==> config.mk <==
export PLATFORM = ihp-sg13g2
export DESIGN_NAME = ram_arbiter
export DESIGN_NICKNAME = d
export VERILOG_FILES = /design/src/rtl/ram_arbiter_pkg.sv /design/src/rtl/ram_arbiter_arb_select.sv /design/src/rtl/ram_arbiter.sv
export SDC_FILE = /design/constraint.sdc
export NUM_CORES = 1
export LEC_CHECK = 0
export BUFFER_PORTS_ARGS = -buffer_cell sg13g2_buf_2
export CAP_MARGIN = 10
export CORE_UTILIZATION = 56
export CTS_BUF_LIST = sg13g2_buf_8
export DETAILED_ROUTE_END_ITERATION = 10
export GPL_ROUTABILITY_DRIVEN = 0
export PLACE_DENSITY = 0.88
export SETUP_SLACK_MARGIN = 0.3
export SYNTH_ARGS = -nofsm -noshare
export SYNTH_HDL_FRONTEND = slang
export SYNTH_HIERARCHICAL = 1
export SYNTH_SLANG_ARGS = --single-unit
export TNS_END_PERCENT = 30
==> constraint.sdc <==
create_clock -name clock -period 3 [get_ports clock]
set_clock_uncertainty 0.1 [all_clocks]
set_input_delay 0.15 -clock clock [delete_from_list [all_inputs] [get_ports clock]]
set_output_delay 0.15 -clock clock [all_outputs]
set_load 0.005 [all_outputs]
==> src/rtl/ram_arbiter_pkg.sv <==
// rtl/ram_arbiter_pkg.sv - shared types and constants for the data RAM arbiter
package ram_arbiter_pkg;

  // Widths of the captured request; the top's ADDR_WIDTH/DATA_WIDTH must match these.
  localparam int ARB_ADDR_WIDTH = 8;
  localparam int ARB_DATA_WIDTH = 8;

  localparam logic REQ_CPU = 1'b0;
  localparam logic REQ_DMA = 1'b1;

  typedef enum logic [1:0] {
    ARB_IDLE,
    ARB_ACCESS,
    ARB_WAIT,
    ARB_DONE
  } arb_state;

  typedef struct packed {
    logic                      we;
    logic [ARB_ADDR_WIDTH-1:0] address;
    logic [ARB_DATA_WIDTH-1:0] data;
  } arb_request;

  // The requester that is not `id`; used to hand the round-robin turn over.
  function automatic logic other_req(input logic id);
    return ~id;
  endfunction

endpackage

==> src/rtl/ram_arbiter_arb_select.sv <==
// rtl/ram_arbiter_arb_select.sv - round-robin pointer, bounded lock and winner selection
module arb_select
  import ram_arbiter_pkg::*;
#(
  parameter int FIXED_PRIORITY = 0,
  parameter int LOCK_MAX       = 4
) (
  input  logic clock,
  input  logic reset_s2,
  input  logic req0,
  input  logic req1,
  input  logic idle,
  input  logic taken,
  input  logic taken_id,
  input  logic taken_lock,
  output logic winner_valid,
  output logic winner_id
);

  logic       ptr;
  logic       lock_active;
  logic       lock_owner;
  logic [3:0] lock_count;
  logic       owner_req;
  logic       lock_extend;

  // Winner: an active lock whose owner is still asking beats everything else.
  always_comb begin
    owner_req    = lock_owner ? req1 : req0;
    winner_valid = req0 | req1;
    lock_extend  = taken_lock && ((5'(lock_count) + 5'd1) < 5'(LOCK_MAX));
    if (lock_active && owner_req) begin
      winner_id = lock_owner;
    end else if (req0 && req1) begin
      winner_id = (FIXED_PRIORITY != 0) ? REQ_CPU : ptr;
    end else begin
      winner_id = req1 ? REQ_DMA : REQ_CPU;
    end
  end

  // Pointer and lock bookkeeping: updated when a transaction completes, and the
  // lock is dropped in IDLE as soon as its owner stops asking.
  always_ff @(posedge clock or posedge reset_s2) begin
    if (reset_s2) begin
      ptr         <= REQ_CPU;
      lock_active <= 1'b0;
      lock_owner  <= REQ_CPU;
      lock_count  <= 4'd0;
    end else if (taken) begin
      ptr <= other_req(taken_id);
      if (lock_extend) begin
        lock_active <= 1'b1;
        lock_owner  <= taken_id;
        lock_count  <= lock_count + 4'd1;
      end else begin
        lock_active <= 1'b0;
        lock_count  <= 4'd0;
      end
    end else if (idle && lock_active && !owner_req) begin
      lock_active <= 1'b0;
      lock_count  <= 4'd0;
    end
  end

endmodule

==> src/rtl/ram_arbiter.sv <==
// rtl/ram_arbiter.sv - two-master single-port data RAM arbiter with req/ack handshake
module ram_arbiter
  import ram_arbiter_pkg::*;
#(
  parameter int ADDR_WIDTH     = 8,
  parameter int DATA_WIDTH     = 8,
  parameter int RD_LATENCY     = 1,
  parameter int FIXED_PRIORITY = 0,
  parameter int LOCK_MAX       = 4
) (
  input  logic                  clock,
  input  logic                  reset_s2,
  input  logic                  req0,
  input  logic                  req1,
  input  logic                  we0,
  input  logic                  we1,
  input  logic                  lock0,
  input  logic                  lock1,
  input  logic [ADDR_WIDTH-1:0] addr0,
  input  logic [ADDR_WIDTH-1:0] addr1,
  input  logic [DATA_WIDTH-1:0] wdata0,
  input  logic [DATA_WIDTH-1:0] wdata1,
  output logic                  ack0,
  output logic                  ack1,
  output logic [DATA_WIDTH-1:0] rdata0,
  output logic [DATA_WIDTH-1:0] rdata1,
  output logic [ADDR_WIDTH-1:0] mem_address,
  output logic [DATA_WIDTH-1:0] mem_data_in,
  output logic                  mem_write_enable,
  input  logic [DATA_WIDTH-1:0] mem_data_out,
  output logic                  busy,
  output logic                  grant_id
);

  localparam logic [2:0] WAIT_LAST = 3'(RD_LATENCY - 1);

  arb_state   state;
  arb_request cap;
  arb_request sel_req;
  logic       cap_lock;
  logic [2:0] wait_count;
  logic       winner_valid;
  logic       winner_id;
  logic       in_idle;
  logic       in_done;

  assign in_idle     = (state == ARB_IDLE);
  assign in_done     = (state == ARB_DONE);
  assign mem_address = ADDR_WIDTH'(cap.address);
  assign mem_data_in = DATA_WIDTH'(cap.data);

  arb_select #(
    .FIXED_PRIORITY (FIXED_PRIORITY),
    .LOCK_MAX       (LOCK_MAX)
  ) u_select (
    .clock        (clock),
    .reset_s2     (reset_s2),
    .req0         (req0),
    .req1         (req1),
    .idle         (in_idle),
    .taken        (in_done),
    .taken_id     (grant_id),
    .taken_lock   (cap_lock),
    .winner_valid (winner_valid),
    .winner_id    (winner_id)
  );

  // Request presented by the current winner, ready to be captured on grant.
  always_comb begin
    sel_req.we      = winner_id ? we1 : we0;
    sel_req.address = ARB_ADDR_WIDTH'(winner_id ? addr1 : addr0);
    sel_req.data    = ARB_DATA_WIDTH'(winner_id ? wdata1 : wdata0);
  end

  // Transaction FSM; the captured request drives the RAM pins directly so the
  // address is on the bus in the first ACCESS cycle.
  always_ff @(posedge clock or posedge reset_s2) begin
    if (reset_s2) begin
      state            <= ARB_IDLE;
      cap              <= '0;
      cap_lock         <= 1'b0;
      wait_count       <= 3'd0;
      ack0             <= 1'b0;
      ack1             <= 1'b0;
      rdata0           <= '0;
      rdata1           <= '0;
      mem_write_enable <= 1'b0;
      busy             <= 1'b0;
      grant_id         <= REQ_CPU;
    end else begin
      case (state)
        ARB_IDLE: begin
          if (winner_valid) begin
            cap              <= sel_req;
            cap_lock         <= winner_id ? lock1 : lock0;
            grant_id         <= winner_id;
            mem_write_enable <= sel_req.we;
            busy             <= 1'b1;
            state            <= ARB_ACCESS;
          end
        end
        ARB_ACCESS: begin
          mem_write_enable <= 1'b0;
          wait_count       <= 3'd0;
          if (cap.we) begin
            ack0  <= (grant_id == REQ_CPU);
            ack1  <= (grant_id == REQ_DMA);
            state <= ARB_DONE;
          end else begin
            state <= ARB_WAIT;
          end
        end
        ARB_WAIT: begin
          if (wait_count == WAIT_LAST) begin
            if (grant_id == REQ_DMA) begin
              rdata1 <= mem_data_out;
              ack1   <= 1'b1;
            end else begin
              rdata0 <= mem_data_out;
              ack0   <= 1'b1;
            end
            state <= ARB_DONE;
          end else begin
            wait_count <= wait_count + 3'd1;
          end
        end
        ARB_DONE: begin
          ack0             <= 1'b0;
          ack1             <= 1'b0;
          mem_write_enable <= 1'b0;
          busy             <= 1'b0;
          state            <= ARB_IDLE;
        end
        default: state <= ARB_IDLE;
      endcase
    end
  end

endmodule

**Word level (Yosys, flattened, before mapping)**

Cells that the tools add are included.

- Output and inout bits: 37
- Bits of input ports: 48
- Register bits: 51
- Word-level logic and storage cells: 88

- Equality and inequality tests: 9
- Bitwise logic cells: 2
- Add/sub/neg operators: 3
- Order comparisons: 1
- Reduce and logical (&&, ||, !) cells: 24
- Multiplexer cells: 32

Operators with widths:

| operator | number |
|---|---|
| $mux 1 | 18 |
| $mux 8 | 2 |
| $mux 4 | 3 |
| $ne 2x2->1 const B | 6 |
| $reduce_and 2->1 | 6 |
| $pmux 2 s4 | 1 |
| $reduce_and 4->1 | 2 |
| $reduce_bool 2->1 | 4 |
| $pmux 1 s3 | 2 |
| $pmux 3 s2 | 1 |
| $reduce_and 3->1 | 2 |
| $add 4x1->5 const B | 1 |
| $logic_and 1x1->1 | 5 |
| $lt 5x3->1 const B | 1 |
| $add 4x1->4 const B | 1 |
| $eq 2x2->1 const B | 2 |
| $mux 2 | 2 |
| $pmux 1 s2 | 2 |
| $add 3x1->3 const B | 1 |
| $logic_not 3->1 | 1 |
| $mux 3 | 1 |
| $reduce_bool 3->1 | 1 |
| $eq 2x1->1 const B | 1 |
| $logic_not 2->1 | 1 |
| 4 further kinds | 4 |

**Logic depth before layout (Yosys ltp)**

Gate-level depths: netlist of run 1.

- Depth after elaboration: 6
- Mapped depth: 7
- Mapped depth without buffers: 6

**Hierarchy**

Netlist of run 1, hierarchy kept.

Modules (own cells, without submodules):

| module | cells each | sequential area each (sq um) | times used | area each (sq um) |
|---|---|---|---|---|
| ram_arbiter | 170 | 2155.5 | 1 | 3790.3 |
| arb_select | 28 | 244.9 | 1 | 477.2 |

**Worst setup path before layout of run 1**

No wires, ideal clock.

- Kind: register to register
- Start: register u_select.lock_owner
- End: register cap, in the netlist mem_address[0]
- Cell stages (with the launch flop): 8
- Clock period less this slack: 1.187 ns
- Arrival time: 0.966 ns
- Data required time: 2.778 ns
- Buffers on the path: 2
- Path slack: 1.813 ns
- Library setup time: 0.122 ns
- Cell sequence: dfrbpq_1 nand2b_1 o21ai_1 a21oi_1 buf_2 buf_2 mux2_1 mux2_1

- Cells in the longest elaborated chain, start to end: 4

Ends and longest elaborated chain:

| element | line | RTL |
|---|---|---|
| start, declared | ram_arbiter_arb_select.sv:22 | `logic lock_owner;` |
| start signal, assigned | ram_arbiter_arb_select.sv:53 | `lock_owner <= taken_id;` |
| $mux 1 | ram_arbiter_arb_select.sv:29 | `owner_req = lock_owner ? req1 : req0;` |
| $logic_and 1x1->1 | ram_arbiter_arb_select.sv:32 | `if (lock_active && owner_req) begin` |
| $mux 1 (*) | ram_arbiter_arb_select.sv:32 |  |
| named net winner_id | ram_arbiter.sv:43 | `logic winner_id;` |
| $mux 8 (*) | ram_arbiter.sv:71 | `sel_req.address = ARB_ADDR_WIDTH'(winner_id ? addr1 : addr0);` |
| end signal, assigned | ram_arbiter.sv:94 | `cap <= sel_req;` |
| end, declared | ram_arbiter.sv:38 | `arb_request cap;` |

Mark *: on every way through the listed nets, which the timed path passes. The rest lies on a longest branch.
A chain may end at the register's enable or synchronous reset.

**Final worst setup path of run 1**

Ends and elaborated chain as after synthesis.

==> results of run 1 <==
-- Yosys cell counts --
| library cell | instances |
|---|---|
| nand3b_1 | 1 |
| and3_1 | 1 |
| a21o_1 | 2 |
| a21oi_1 | 8 |
| nor2_1 | 6 |
| nand2b_1 | 3 |
| nor2b_2 | 1 |
| mux2_1 | 55 |
| inv_2 | 1 |
| buf_16 | 1 |
| mux2_2 | 1 |
| buf_4 | 3 |
| buf_2 | 3 |
| buf_1 | 17 |
| nand4_1 | 1 |
| nand2_2 | 1 |
| nand3_1 | 7 |
| nor2b_1 | 5 |
| o21ai_1 | 12 |
| dfrbpq_1 | 49 |
| xor2_1 | 1 |
| nand2_1 | 6 |
| or2_1 | 2 |
| inv_1 | 7 |
| and2_1 | 3 |
| xnor2_1 | 1 |
-- layer usage --
| metal | routed length (microns) | GRT usage [%] | vias to the layer above | share of wire (%) |
|---|---|---|---|---|
| Metal4 | 152 | 0 | 0 | 1.9 |
| Metal3 | 3038 | 10.08 | 35 | 38 |
| Metal5 | 0 | 0 | - | 0 |
| Metal1 | - | - | 883 | - |
| Metal2 | 4712 | 20.83 | 708 | 60 |
-- metrics by stage --
stage,util [%],setup WS [ns],total power [mW],std cells
global placement,67.81,1.614,2.220,273
finish,71.27,1.591,2.627,289
global route,71.27,1.492,2.762,289
floorplan,-,1.774,2.001,198
detailed placement,67.81,1.588,2.252,273
CTS,71.27,1.580,2.649,289
-- where the power goes --
part	switching (mW)	internal (mW)
clock network	0.159	0.228
registers	0.142	1.34
logic	0.303	0.459
-- state kept, by name, summed over array words and instances (netlist names), 2 cells and up --
signal	count
wait_count	3
u_select/lock_count	2
rdata1	8
mem_data_in	8
state	2
rdata0	8
mem_address	8
-- logic make-up after synthesis --
logic type,Yosys count,synth area share (%)
XOR/XNOR,2,0.6803
buffers and inverters,32,6.675
AO/OA/AOI/OAI,22,4.847
AND/OR/NAND/NOR,37,7.696
flip-flops,49,56.25
multiplexers,56,23.85
-- worst register-to-register path: stages (launching register included) --
cell	delay, ns
dfrbpq_1	0.20
nand2b_1	0.08
o21ai_1	0.05
a21oi_1	0.24
buf_1	0.28
mux2_1	0.23
mux2_1	0.11
-- cell type report --
class	count	area (sq um)
Inverter	8	45.36
Clock inverter	7	38.10
Fill cell	311	2076
Clock buffer	9	212.3
Sequential cell	49	2400
Multi-Input combinational cell	117	1582
Timing Repair Buffer	99	870.9
-- worst max path at each step --
| stage | start | endpoint |
|---|---|---|
| after global placement | u_select/lock_owner$_DFFE_PP0P_ | cap[16]$_DFFE_PP0P_ |
| after global routing | u_select/lock_owner$_DFFE_PP0P_ | mem_address[0]$_DFFE_PP0P_ |
| after CTS | u_select/lock_owner$_DFFE_PP0P_ | mem_address[0]$_DFFE_PP0P_ |
| final | u_select/lock_owner$_DFFE_PP0P_ | mem_address[0]$_DFFE_PP0P_ |
| after detailed placement | u_select/lock_owner$_DFFE_PP0P_ | mem_address[0]$_DFFE_PP0P_ |
| after floorplan | reset_s2 | ack0$_DFFE_PP0P_ |
==> impl_table.tex, run 1 <==
\begin{tabular}{lr}
\hline
Metric & Value \\
\hline
\multicolumn{2}{l}{\textbf{Detailed routing}} \\
Number of routed nets with antenna violations & 0 \\
First-pass iteration count of the detailed router & 4 \\
Via count of the routed design & 1626 \\
Remaining design rule violation count & 0 \\
Starting DRC count in detailed routing & 64 \\
Detailed-route vias per instance & about 5.6 \\
Post-detailed-routing wire length & about 7900 microns \\
Routed length per placed instance & 27.35 microns \\
\multicolumn{2}{l}{\textbf{Worst hold path}} \\
Hold-critical path depth & 2 \\
Worst-case hold path end point & rdata0[1]\$\_DFFE\_PP0P\_ \\
Start point of the worst min-delay path & mem\_data\_out[1] \\
Classification of the worst-slack hold path & in -> reg \\
\multicolumn{2}{l}{\textbf{Setup path}} \\
Cell-by-cell trace of the critical path & nand2b\_1 -> o21ai\_1 -> a21oi\_1 -> buf\_1 -> mux2\_1 -> mux2\_1 \\
Endpoint type of the worst setup path & register \\
CP max FO & 8 \\
Data required, critical path & 2.96 ns \\
Critical register-to-register path startpoint & u\_select/lock\_owner\$\_DFFE\_PP0P\_ \\
Critical Path AT & 1.36 ns \\
Levels on crit path & 6 \\
Top cell family by delay on the critical path & multiplexers \\
Endpoint of the lowest-slack register-to-register path & mem\_address[0]\$\_DFFE\_PP0P\_ \\
Standard cell with the maximum stage delay on the critical path & buf\_1 \\
Worst reg-to-reg setup slack & 1.59 ns \\
Bufs and invs on worst path & 1 \\
Number of cell instances on the worst register-to-register path & 6 \\
Setup crit start kind & register \\
Setup Crit Path Kind & reg -> reg \\
Crit-path most repeated cell & mux2\_1 \\
Critical path's largest stage delay & 0.28 ns \\
\multicolumn{2}{l}{\textbf{Synthesis}} \\
Area of the mapped netlist & 0.004267 sq mm \\
Post-Syn Area per Cell & approximately 22 sq um \\
Largest cells by area after synthesis & dfrbpq\_1 56\%, mux2\_1 23\%, buf\_1 2.9\% \\
Share of Yosys cell area claimed by the top area cell type & between 50\% and 60\% \\
Count of mapped cells out of synthesis & about 200 \\
Number of flip-flops and latches in the synthesized netlist & 49 \\
Number of distinct standard cells referenced by the synthesized netlist & 26 \\
Net Count, Synth & $\sim$250 \\
Fraction of the yosys area taken by sequential cells & between 50\% and 60\% \\
Leading area contributor after synthesis & dfrbpq\_1 \\
Yosys warnings & 4 \\
\multicolumn{2}{l}{\textbf{Timing}} \\
Fin crit share & between 40\% and 50\% \\
Upper clock frequency limit & around 710 MHz \\
Setup repair after global routing missed its margin & no \\
Number of hold-slack violations in the final timing report & 0 \\
Fin Hold WS & around 0.077 ns \\
Clock period minus worst slack & 1.409 ns \\
Final setup TNS & 0 ns \\
Number of max-fanout violations in the final report & 0 \\
Slew Viols, Final & 0 \\
Measured slew at the worst slew-check pin & between 0.2 and 0.3 ns \\
Max-Slew Margin vs Limit & between 80\% and 90\% \\
Number of setup violations in the final report & 0 \\
\multicolumn{2}{l}{\textbf{Power}} \\
Maximum vdd ir drop & about 0.0071 V \\
Pleak & around 170 nW \\
Pwr/cell area & slightly above 500 mW/mm\^{}2 \\
\multicolumn{2}{l}{\textbf{Layout}} \\
Total number of nets in the final design & between 300 and 400 \\
Commonest non-fill, non-tap cell in the layout & buf\_2 \\
Most frequent cells in the layout & 84 x buf\_2, 55 x mux2\_1, 49 x dfrbpq\_1 \\
Number of antenna repair diodes & 0 \\
Area growth syn-to-layout & 20.66\% \\
Fraction of final layout cells sized beyond drive strength 1 & about a third \\
Cell area after layout & 0.005149 sq mm \\
\multicolumn{2}{l}{\textbf{Clocking}} \\
Clock transition at the registers of the reported paths & around 0.03 ns \\
Post-CTS Setup Inserts & 0 \\
Post-CTS Resized & 0 \\
Clock insertion delay at the later pin of the skew report & roughly 0.17 ns \\
Inserted Clock Buffers & 9 \\
Clock Tree Buf Depth & 2 \\
Number of sinks on the clock net & 49 \\
Quantity of hold-fixing buffers added after cts & 0 \\
Clock tree from TritonCTS & built \\
H-tree lvl count & 3 \\
Cell at the root of the clock tree & buf\_8 \\
\multicolumn{2}{l}{\textbf{Floorplanning}} \\
Die Y-Extent & around 120 microns \\
Number of well taps & 0 \\
Standard-cell row count & 22 \\
Die boundary width & 122.3 microns \\
Core area & 0.007225 sq mm \\
Die ar. & around 0.015 sq mm \\
Initial core utilization & between 50\% and 60\% \\
I/O pin total & between 80 and 90 \\
\multicolumn{2}{l}{\textbf{GRT}} \\
Vias in the first global route & around 1.7k \\
Global route overflow & 0 \\
Largest net degree at the start of global routing & 9 \\
Overall track demand over capacity in global routing & $\sim$7.4\% \\
First-pass GRT wire length & between 10000 and 15000 microns \\
Initial antenna violation count & 0 \\
\multicolumn{2}{l}{\textbf{Placement}} \\
Half-perimeter wire length after placement & roughly 6400 microns \\
Count of buffers from port buffering & 84 \\
Placement Cell Area & between 0.004 and 0.005 sq mm \\
\multicolumn{2}{l}{\textbf{Status}} \\
Outcome & finished clean \\
\multicolumn{2}{l}{\textbf{Flow run}} \\
Number of max-cap violations & 0 \\
\hline
\end{tabular}
(Power assumes the default switching activity.)
==> run 2: changes to the inputs <==
--- a/config.mk
+++ b/config.mk
@@ -7,11 +7,11 @@
 export LEC_CHECK = 0
 export BUFFER_PORTS_ARGS = -buffer_cell sg13g2_buf_2
 export CAP_MARGIN = 10
-export CORE_UTILIZATION = 56
+export CORE_UTILIZATION = 47
 export CTS_BUF_LIST = sg13g2_buf_8
 export DETAILED_ROUTE_END_ITERATION = 10
 export GPL_ROUTABILITY_DRIVEN = 0
-export PLACE_DENSITY = 0.88
+export PLACE_DENSITY = 0.79
 export SETUP_SLACK_MARGIN = 0.3
 export SYNTH_ARGS = -nofsm -noshare
 export SYNTH_HDL_FRONTEND = slang
==> constraint.sdc (replaced) <==
create_clock -name clock -period 1.2 [get_ports clock]
set_clock_uncertainty 0.1 [all_clocks]
set_input_delay 0.06 -clock clock [delete_from_list [all_inputs] [get_ports clock]]
set_output_delay 0.06 -clock clock [all_outputs]
set_load 0.005 [all_outputs]
==> run 2 against run 1 <==
  * Critical endpoint is now cap_lock$_DFFE_PP0P_
  * Routed wire length rose by 1.9%
  * Power rose to 2.6 times the previous value
  * Final cell count rose by 10%
  * Combinational power rose to 2.9 times the previous value
  * Global-route usage is 0.84 points lower
  * Register-to-register slack worse by 1.5 ns
  * Utilization is 5.9 points lower
  * Critical path type unchanged
==> impl_table.tex, run 2 (synthesis gave the netlist of run 1 again) <==
\begin{tabular}{lr}
\hline
Metric & Value \\
\hline
\multicolumn{2}{l}{\textbf{Setup path}} \\
CP max FO & 8 \\
Setup Crit Path Kind & reg -> reg \\
Endpoint of the lowest-slack register-to-register path & cap\_lock\$\_DFFE\_PP0P\_ \\
Worst setup path startpoint & u\_select/lock\_owner\$\_DFFE\_PP0P\_ \\
Data required, critical path & between 1 and 1.5 ns \\
CP endpoint & cap\_lock\$\_DFFE\_PP0P\_ \\
Setup crit start kind & register \\
Critical Path AT & roughly 1.0 ns \\
Critical register-to-register path startpoint & u\_select/lock\_owner\$\_DFFE\_PP0P\_ \\
Worst reg-to-reg setup slack & approximately 0.11 ns \\
Endpoint type of the worst setup path & register \\
Number of cell instances on the worst register-to-register path & 7 \\
\multicolumn{2}{l}{\textbf{Power}} \\
Internal power of the cells & approximately 5.3 mW \\
Relative contribution of combinational cells to total power & roughly 32\% \\
Pwr/cell area & $\sim$1200 mW/mm\^{}2 \\
Maximum vdd ir drop & about 0.0083 V \\
Pleak & $\sim$230 nW \\
Switching power total & 1.568 mW \\
Clock network fraction of design power & between 10 and 15\% \\
Switch share & approximately 23\% \\
Sequential fraction of design power & roughly 54\% \\
\multicolumn{2}{l}{\textbf{Clocking}} \\
Cell at the root of the clock tree & buf\_8 \\
Clock transition at the registers of the reported paths & around 0.030 ns \\
Inserted Clock Buffers & 9 \\
Clock tree from TritonCTS & built \\
Number of sinks on the clock net & 49 \\
H-tree lvl count & 3 \\
Clock Tree Buf Depth & 2 \\
Clock insertion delay at the later pin of the skew report & between 0.15 and 0.2 ns \\
\multicolumn{2}{l}{\textbf{Worst hold path}} \\
Hold-critical path depth & 3 \\
Classification of the worst-slack hold path & in -> reg \\
\multicolumn{2}{l}{\textbf{Floorplanning}} \\
Core area & about 0.0086 sq mm \\
Die Y-Extent & between 100 and 150 microns \\
Die boundary width & 130.3 microns \\
Initial core utilization & between 40\% and 50\% \\
Die ar. & around 0.017 sq mm \\
Number of well taps & 0 \\
I/O pin total & 85 \\
Standard-cell row count & 24 \\
\multicolumn{2}{l}{\textbf{Detailed routing}} \\
Detailed-route vias per instance & between 5 and 6 \\
Via count of the routed design & roughly 1.7k \\
Routed length per placed instance & 25.32 microns \\
Post-detailed-routing wire length & a little over 8000 microns \\
Remaining design rule violation count & 0 \\
Number of routed nets with antenna violations & 0 \\
Starting DRC count in detailed routing & 106 \\
First-pass iteration count of the detailed router & 4 \\
\multicolumn{2}{l}{\textbf{Timing}} \\
Upper clock frequency limit & $\sim$920 MHz \\
Clock period minus worst slack & between 1 and 1.5 ns \\
Final setup TNS & 0 ns \\
Slew Viols, Final & 0 \\
Number of setup violations in the final report & 0 \\
Max-Slew Margin vs Limit & between 90 and 100\% \\
Fin crit share & between 90\% and 100\% \\
Number of max-fanout violations in the final report & 0 \\
Setup repair after global routing missed its margin & yes \\
Measured slew at the worst slew-check pin & 0.1856 ns \\
Number of hold-slack violations in the final timing report & 0 \\
\multicolumn{2}{l}{\textbf{Status}} \\
Outcome & finished clean \\
\multicolumn{2}{l}{\textbf{Flow run}} \\
Number of max-cap violations & 0 \\
\multicolumn{2}{l}{\textbf{GRT}} \\
Most congested layer reported by global routing & Metal2 \\
Metal2 track demand over resource & between 10\% and 20\% \\
Global route overflow & 0 \\
Vias in the first global route & roughly 1.9k \\
Largest net degree at the start of global routing & 9 \\
GR Layer Usage Metal4 & less than 1\% \\
Overall track demand over capacity in global routing & about 6.6\% \\
First-pass GRT wire length & 12260 microns \\
Initial antenna violation count & 0 \\
Metal3 Track Usage GR & 10.02\% \\
\multicolumn{2}{l}{\textbf{Layout}} \\
Layout Cells excl Fill & about 320 \\
Total number of nets in the final design & roughly 360 \\
Number of antenna repair diodes & 0 \\
Most frequent cells in the layout & 87 x buf\_2, 55 x mux2\_1, 44 x dfrbpq\_1 \\
Area growth syn-to-layout & 31.51\% \\
Fraction of final layout cells sized beyond drive strength 1 & between 30\% and 40\% \\
Layout fillers & about 400 \\
Commonest non-fill, non-tap cell in the layout & buf\_2 \\
\multicolumn{2}{l}{\textbf{Placement}} \\
Half-perimeter wire length after placement & $\sim$6200 microns \\
Count of buffers from port buffering & 84 \\
Number of instances in the placed design & $\sim$280 \\
\hline
\end{tabular}
-- run 2: cell types whose count changed in the layout (fill, tap and decap cells not counted), sizes merged --
cell,delta
buf,+21
dlygate4sd3,+8
-- run 2: how the worst min path moves through the flow --
| stage | end | slack [ns] | from |
|---|---|---|---|
| 3_5_place_dp | rdata1[7]$_DFFE_PP0P_ | 0.16 | mem_data_out[7] |
| 3_3_place_gp | rdata1[4]$_DFFE_PP0P_ | 0.16 | mem_data_out[4] |
| 6_report | mem_data_in[0]$_DFFE_PP0P_ | 0.06 | wdata1[0] |
| 4_1_cts | mem_data_in[0]$_DFFE_PP0P_ | 0.05 | wdata1[0] |
| 5_1_grt | mem_data_in[0]$_DFFE_PP0P_ | 0.05 | wdata1[0] |
| 2_1_floorplan | rdata0[0]$_DFFE_PP0P_ | 0.09 | mem_data_out[0] |
-- run 2: routing by layer --
| metal | vias up | routed length, microns |
|---|---|---|
| Metal1 | 945 | - |
| Metal2 | 773 | 4343 |
| Metal3 | 27 | 3591 |
| Metal4 | 0 | 116 |
| Metal5 | - | 0 |
-- run 2: stage by stage --
stage                     instance area, sq um  setup WS (ns)  hold WS (ns)  power [mW]  util, %
after floorplan                           4320         0.1031       0.09125       5.040        -
after global routing                      5612        0.06545       0.05475       7.241    65.42
after CTS                                 5538        0.09682       0.05388       6.821    64.55
after global placement                    5049        0.08145        0.1608       5.669    58.86
after detailed placement                  5049        0.03243        0.1623       5.730    58.86
final                                     5612         0.1143       0.06313       6.872    65.42
-- run 2: final cells by class --
class,instances,area [sq um],area share [%]
repair buffers,128,1306,23.28
clock inverters,7,38.10,0.6790
multi-input cells,117,1598,28.48
flip-flops and latches,49,2410,42.94
clock buffers,9,212.3,3.783
inverters,8,47.17,0.8406
-- run 2: critical path, stage by stage, from the launching register on --
cell	delay [ns]
dfrbpq_2	0.18
nand2b_1	0.07
o21ai_1	0.07
a21oi_2	0.09
buf_8	0.11
buf_1	0.08
mux2_1	0.16
mux2_1	0.11
-- run 2: repair_timing --
item                                   CTS  global route
pin swaps                                2             2
cloned                                   0             0
setup endpoints to repair               43            45
hold buffers                             8             0
endpoints found under the hold margin   16             0
gates resized for setup                  9             7
setup buffers                            6             5
-- run 2: power groups by stage --
| stage | combinational, mW | sequential (mW) | clock, mW |
|---|---|---|---|
| after CTS | 2.14 | 3.69 | 0.994 |
| after global routing | 2.41 | 3.77 | 1.06 |
| final | 2.20 | 3.70 | 0.975 |
| after floorplan | 1.43 | 3.61 | 0 |
| after detailed placement | 2.03 | 3.70 | 0 |
| after global placement | 1.98 | 3.69 | 0 |
==> run 3: changes to the inputs <==
--- a/config.mk
+++ b/config.mk
@@ -7,6 +7,7 @@
 export LEC_CHECK = 0
 export BUFFER_PORTS_ARGS = -buffer_cell sg13g2_buf_2
 export CAP_MARGIN = 10
+export CORE_MARGIN = 24
 export CORE_UTILIZATION = 47
 export CTS_BUF_LIST = sg13g2_buf_8
 export DETAILED_ROUTE_END_ITERATION = 10
==> run 3 against run 2 <==
  * Non-clock buffer count fell by 2
  * Critical path depth did not move
  * First-iteration DRC count is 0.94% higher
  * Flip-flop and latch count is the same
  * Power fell by 1.4%
  * Combinational power down 4%
  * Global-route usage fell by 0.59 points
  * Utilization shrank 1.4 points
  * Final cell count down 0.63%
  * Critical path type unchanged
==> impl_table.tex, run 3 (synthesis gave the netlist of run 1 again) <==
\begin{tabular}{lr}
\hline
Metric & Value \\
\hline
\multicolumn{2}{l}{\textbf{Placement}} \\
Count of buffers from port buffering & 84 \\
Half-perimeter wire length after placement & $\sim$6600 microns \\
Number of instances in the placed design & between 200 and 300 \\
\multicolumn{2}{l}{\textbf{Layout}} \\
Most frequent cells in the layout & 87 x buf\_2, 55 x mux2\_1, 43 x dfrbpq\_1 \\
Layout Cells excl Fill & between 300 and 400 \\
Layout fillers & 401 \\
Fraction of final layout cells sized beyond drive strength 1 & a little over a third \\
Total number of nets in the final design & 359 \\
Commonest non-fill, non-tap cell in the layout & buf\_2 \\
Area growth syn-to-layout & 29.42\% \\
Number of antenna repair diodes & 0 \\
\multicolumn{2}{l}{\textbf{Clocking}} \\
Inserted Clock Buffers & 9 \\
Cell at the root of the clock tree & buf\_8 \\
Clock Tree Buf Depth & 2 \\
Clock transition at the registers of the reported paths & 0.03 ns \\
H-tree lvl count & 3 \\
Clock tree from TritonCTS & built \\
Number of sinks on the clock net & 49 \\
Clock insertion delay at the later pin of the skew report & 0.17 ns \\
\multicolumn{2}{l}{\textbf{Timing}} \\
Max-Slew Margin vs Limit & between 90\% and 100\% \\
Fin crit share & about 88\% \\
Slew Viols, Final & 0 \\
Final setup TNS & 0 ns \\
Number of hold-slack violations in the final timing report & 0 \\
Number of setup violations in the final report & 0 \\
Number of max-fanout violations in the final report & 0 \\
Measured slew at the worst slew-check pin & $\sim$0.23 ns \\
Clock period minus worst slack & about 1.1 ns \\
Upper clock frequency limit & 949.7 MHz \\
Setup repair after global routing missed its margin & yes \\
\multicolumn{2}{l}{\textbf{Floorplanning}} \\
Die Y-Extent & between 100 and 150 microns \\
Core area & $\sim$0.0086 sq mm \\
Number of well taps & 0 \\
I/O pin total & 85 \\
Die boundary width & 143.3 microns \\
Standard-cell row count & 24 \\
Die ar. & 0.02053 sq mm \\
Initial core utilization & a little under 50\% \\
\multicolumn{2}{l}{\textbf{Setup path}} \\
Worst reg-to-reg setup slack & about 0.15 ns \\
Setup Crit Path Kind & reg -> reg \\
Setup crit start kind & register \\
Endpoint type of the worst setup path & register \\
Critical Path AT & approximately 1.0 ns \\
CP max FO & 8 \\
Data required, critical path & about 1.2 ns \\
\multicolumn{2}{l}{\textbf{Detailed routing}} \\
Number of routed nets with antenna violations & 0 \\
Remaining design rule violation count & 0 \\
Metal2 Wirelength & $\sim$4200 microns \\
Post-detailed-routing wire length & $\sim$8500 microns \\
Routed length per placed instance & about 27 microns \\
Detailed-route vias per instance & around 5.5 \\
Metal3 WL & slightly above 4000 microns \\
Starting DRC count in detailed routing & roughly 110 \\
Via count of the routed design & 1732 \\
Routed Metal4 length & around 120 microns \\
First-pass iteration count of the detailed router & 4 \\
\multicolumn{2}{l}{\textbf{GRT}} \\
Global route overflow & 0 \\
First-pass GRT wire length & 13000 microns \\
Largest net degree at the start of global routing & 9 \\
Overall track demand over capacity in global routing & $\sim$6\% \\
Initial antenna violation count & 0 \\
Vias in the first global route & $\sim$1.9k \\
\multicolumn{2}{l}{\textbf{Power}} \\
Maximum vdd ir drop & 0.005543 V \\
Pleak & roughly 240 nW \\
Pwr/cell area & roughly 1200 mW/mm\^{}2 \\
\multicolumn{2}{l}{\textbf{Status}} \\
Outcome & finished clean \\
\multicolumn{2}{l}{\textbf{Flow run}} \\
Number of max-cap violations & 0 \\
\multicolumn{2}{l}{\textbf{Worst hold path}} \\
Classification of the worst-slack hold path & in -> async \\
\hline
\end{tabular}
## run 3: changes by cell type in the layout (fill, tap and decap cells not counted), sizes merged
cell | before | now
buf | 129 | 127
## run 3: power by group
| part | internal (mW) | total [mW] | switching, mW |
|---|---|---|---|
| logic | 1.29 | 2.11 | 0.818 |
| registers | 3.36 | 3.70 | 0.342 |
| clock network | 0.569 | 0.969 | 0.400 |
## run 3: final cells by class
class	instances	area, sq um	area share [%]
inverter	8	47.17	0.8541
multi-input combinational	117	1598	28.94
timing repair buffer	126	1216	22.01
clock inverter	7	38.10	0.6899
sequential	49	2411	43.66
clock buffer	9	212.3	3.844
## run 3: timing repair
item | 4_1_cts | 5_1_grt
endpoints found under the hold margin | 16 | 0
hold buffers | 8 | 0
resized for setup | 13 | 1
pin swaps | 3 | 1
setup buffers | 7 | 1
endpoints found under the setup margin | 44 | 44
## run 3: stage by stage
stage                     total power, mW  util, %  setup slack [ns]  hold WS, ns  instance area, sq um
after floorplan                     5.040        -            0.1031      0.09125                  4320
after global placement              5.656    58.25           0.07608       0.1584                  5022
after detailed placement            5.720    58.25           0.05013       0.1628                  5022
after CTS                           6.826    63.93            0.1330      0.05103                  5512
after global routing                7.180    64.06           0.06908      0.04687                  5523
final                               6.775    64.06            0.1470      0.06204                  5523
## run 3: final timing paths
path                                                       from                          to  cells past startpoint
max in group asynchronous                              reset_s2  mem_data_in[0]$_DFFE_PP0P_                      4
worst min register to register                 busy$_DFFE_PP0P_            busy$_DFFE_PP0P_                      2
worst max-delay path            u_select/lock_owner$_DFFE_PP0P_  mem_data_in[6]$_DFFE_PP0P_                      7
worst max register to register  u_select/lock_owner$_DFFE_PP0P_  mem_data_in[6]$_DFFE_PP0P_                      7
min in group clock                                     addr1[3]  mem_address[3]$_DFFE_PP0P_                      3
worst min-delay path                                   reset_s2        state[0]$_DFFE_PP0P_                      2
## run 3: per-layer routing
metal | part of all wire [%] | global-route usage, %
Metal3 | 49 | 9.835
Metal5 | 0.12 | 0
Metal4 | 1.4 | 0
Metal2 | 50 | 14.60
## run 3: critical path, cell delays in order, from the launching register on
cell and delay (ns):
dfrbpq_2 0.18, nand2b_1 0.07, o21ai_1 0.06, a21oi_2 0.08, buf_8 0.10, buf_16 0.08, mux2_1 0.15, mux2_1 0.11
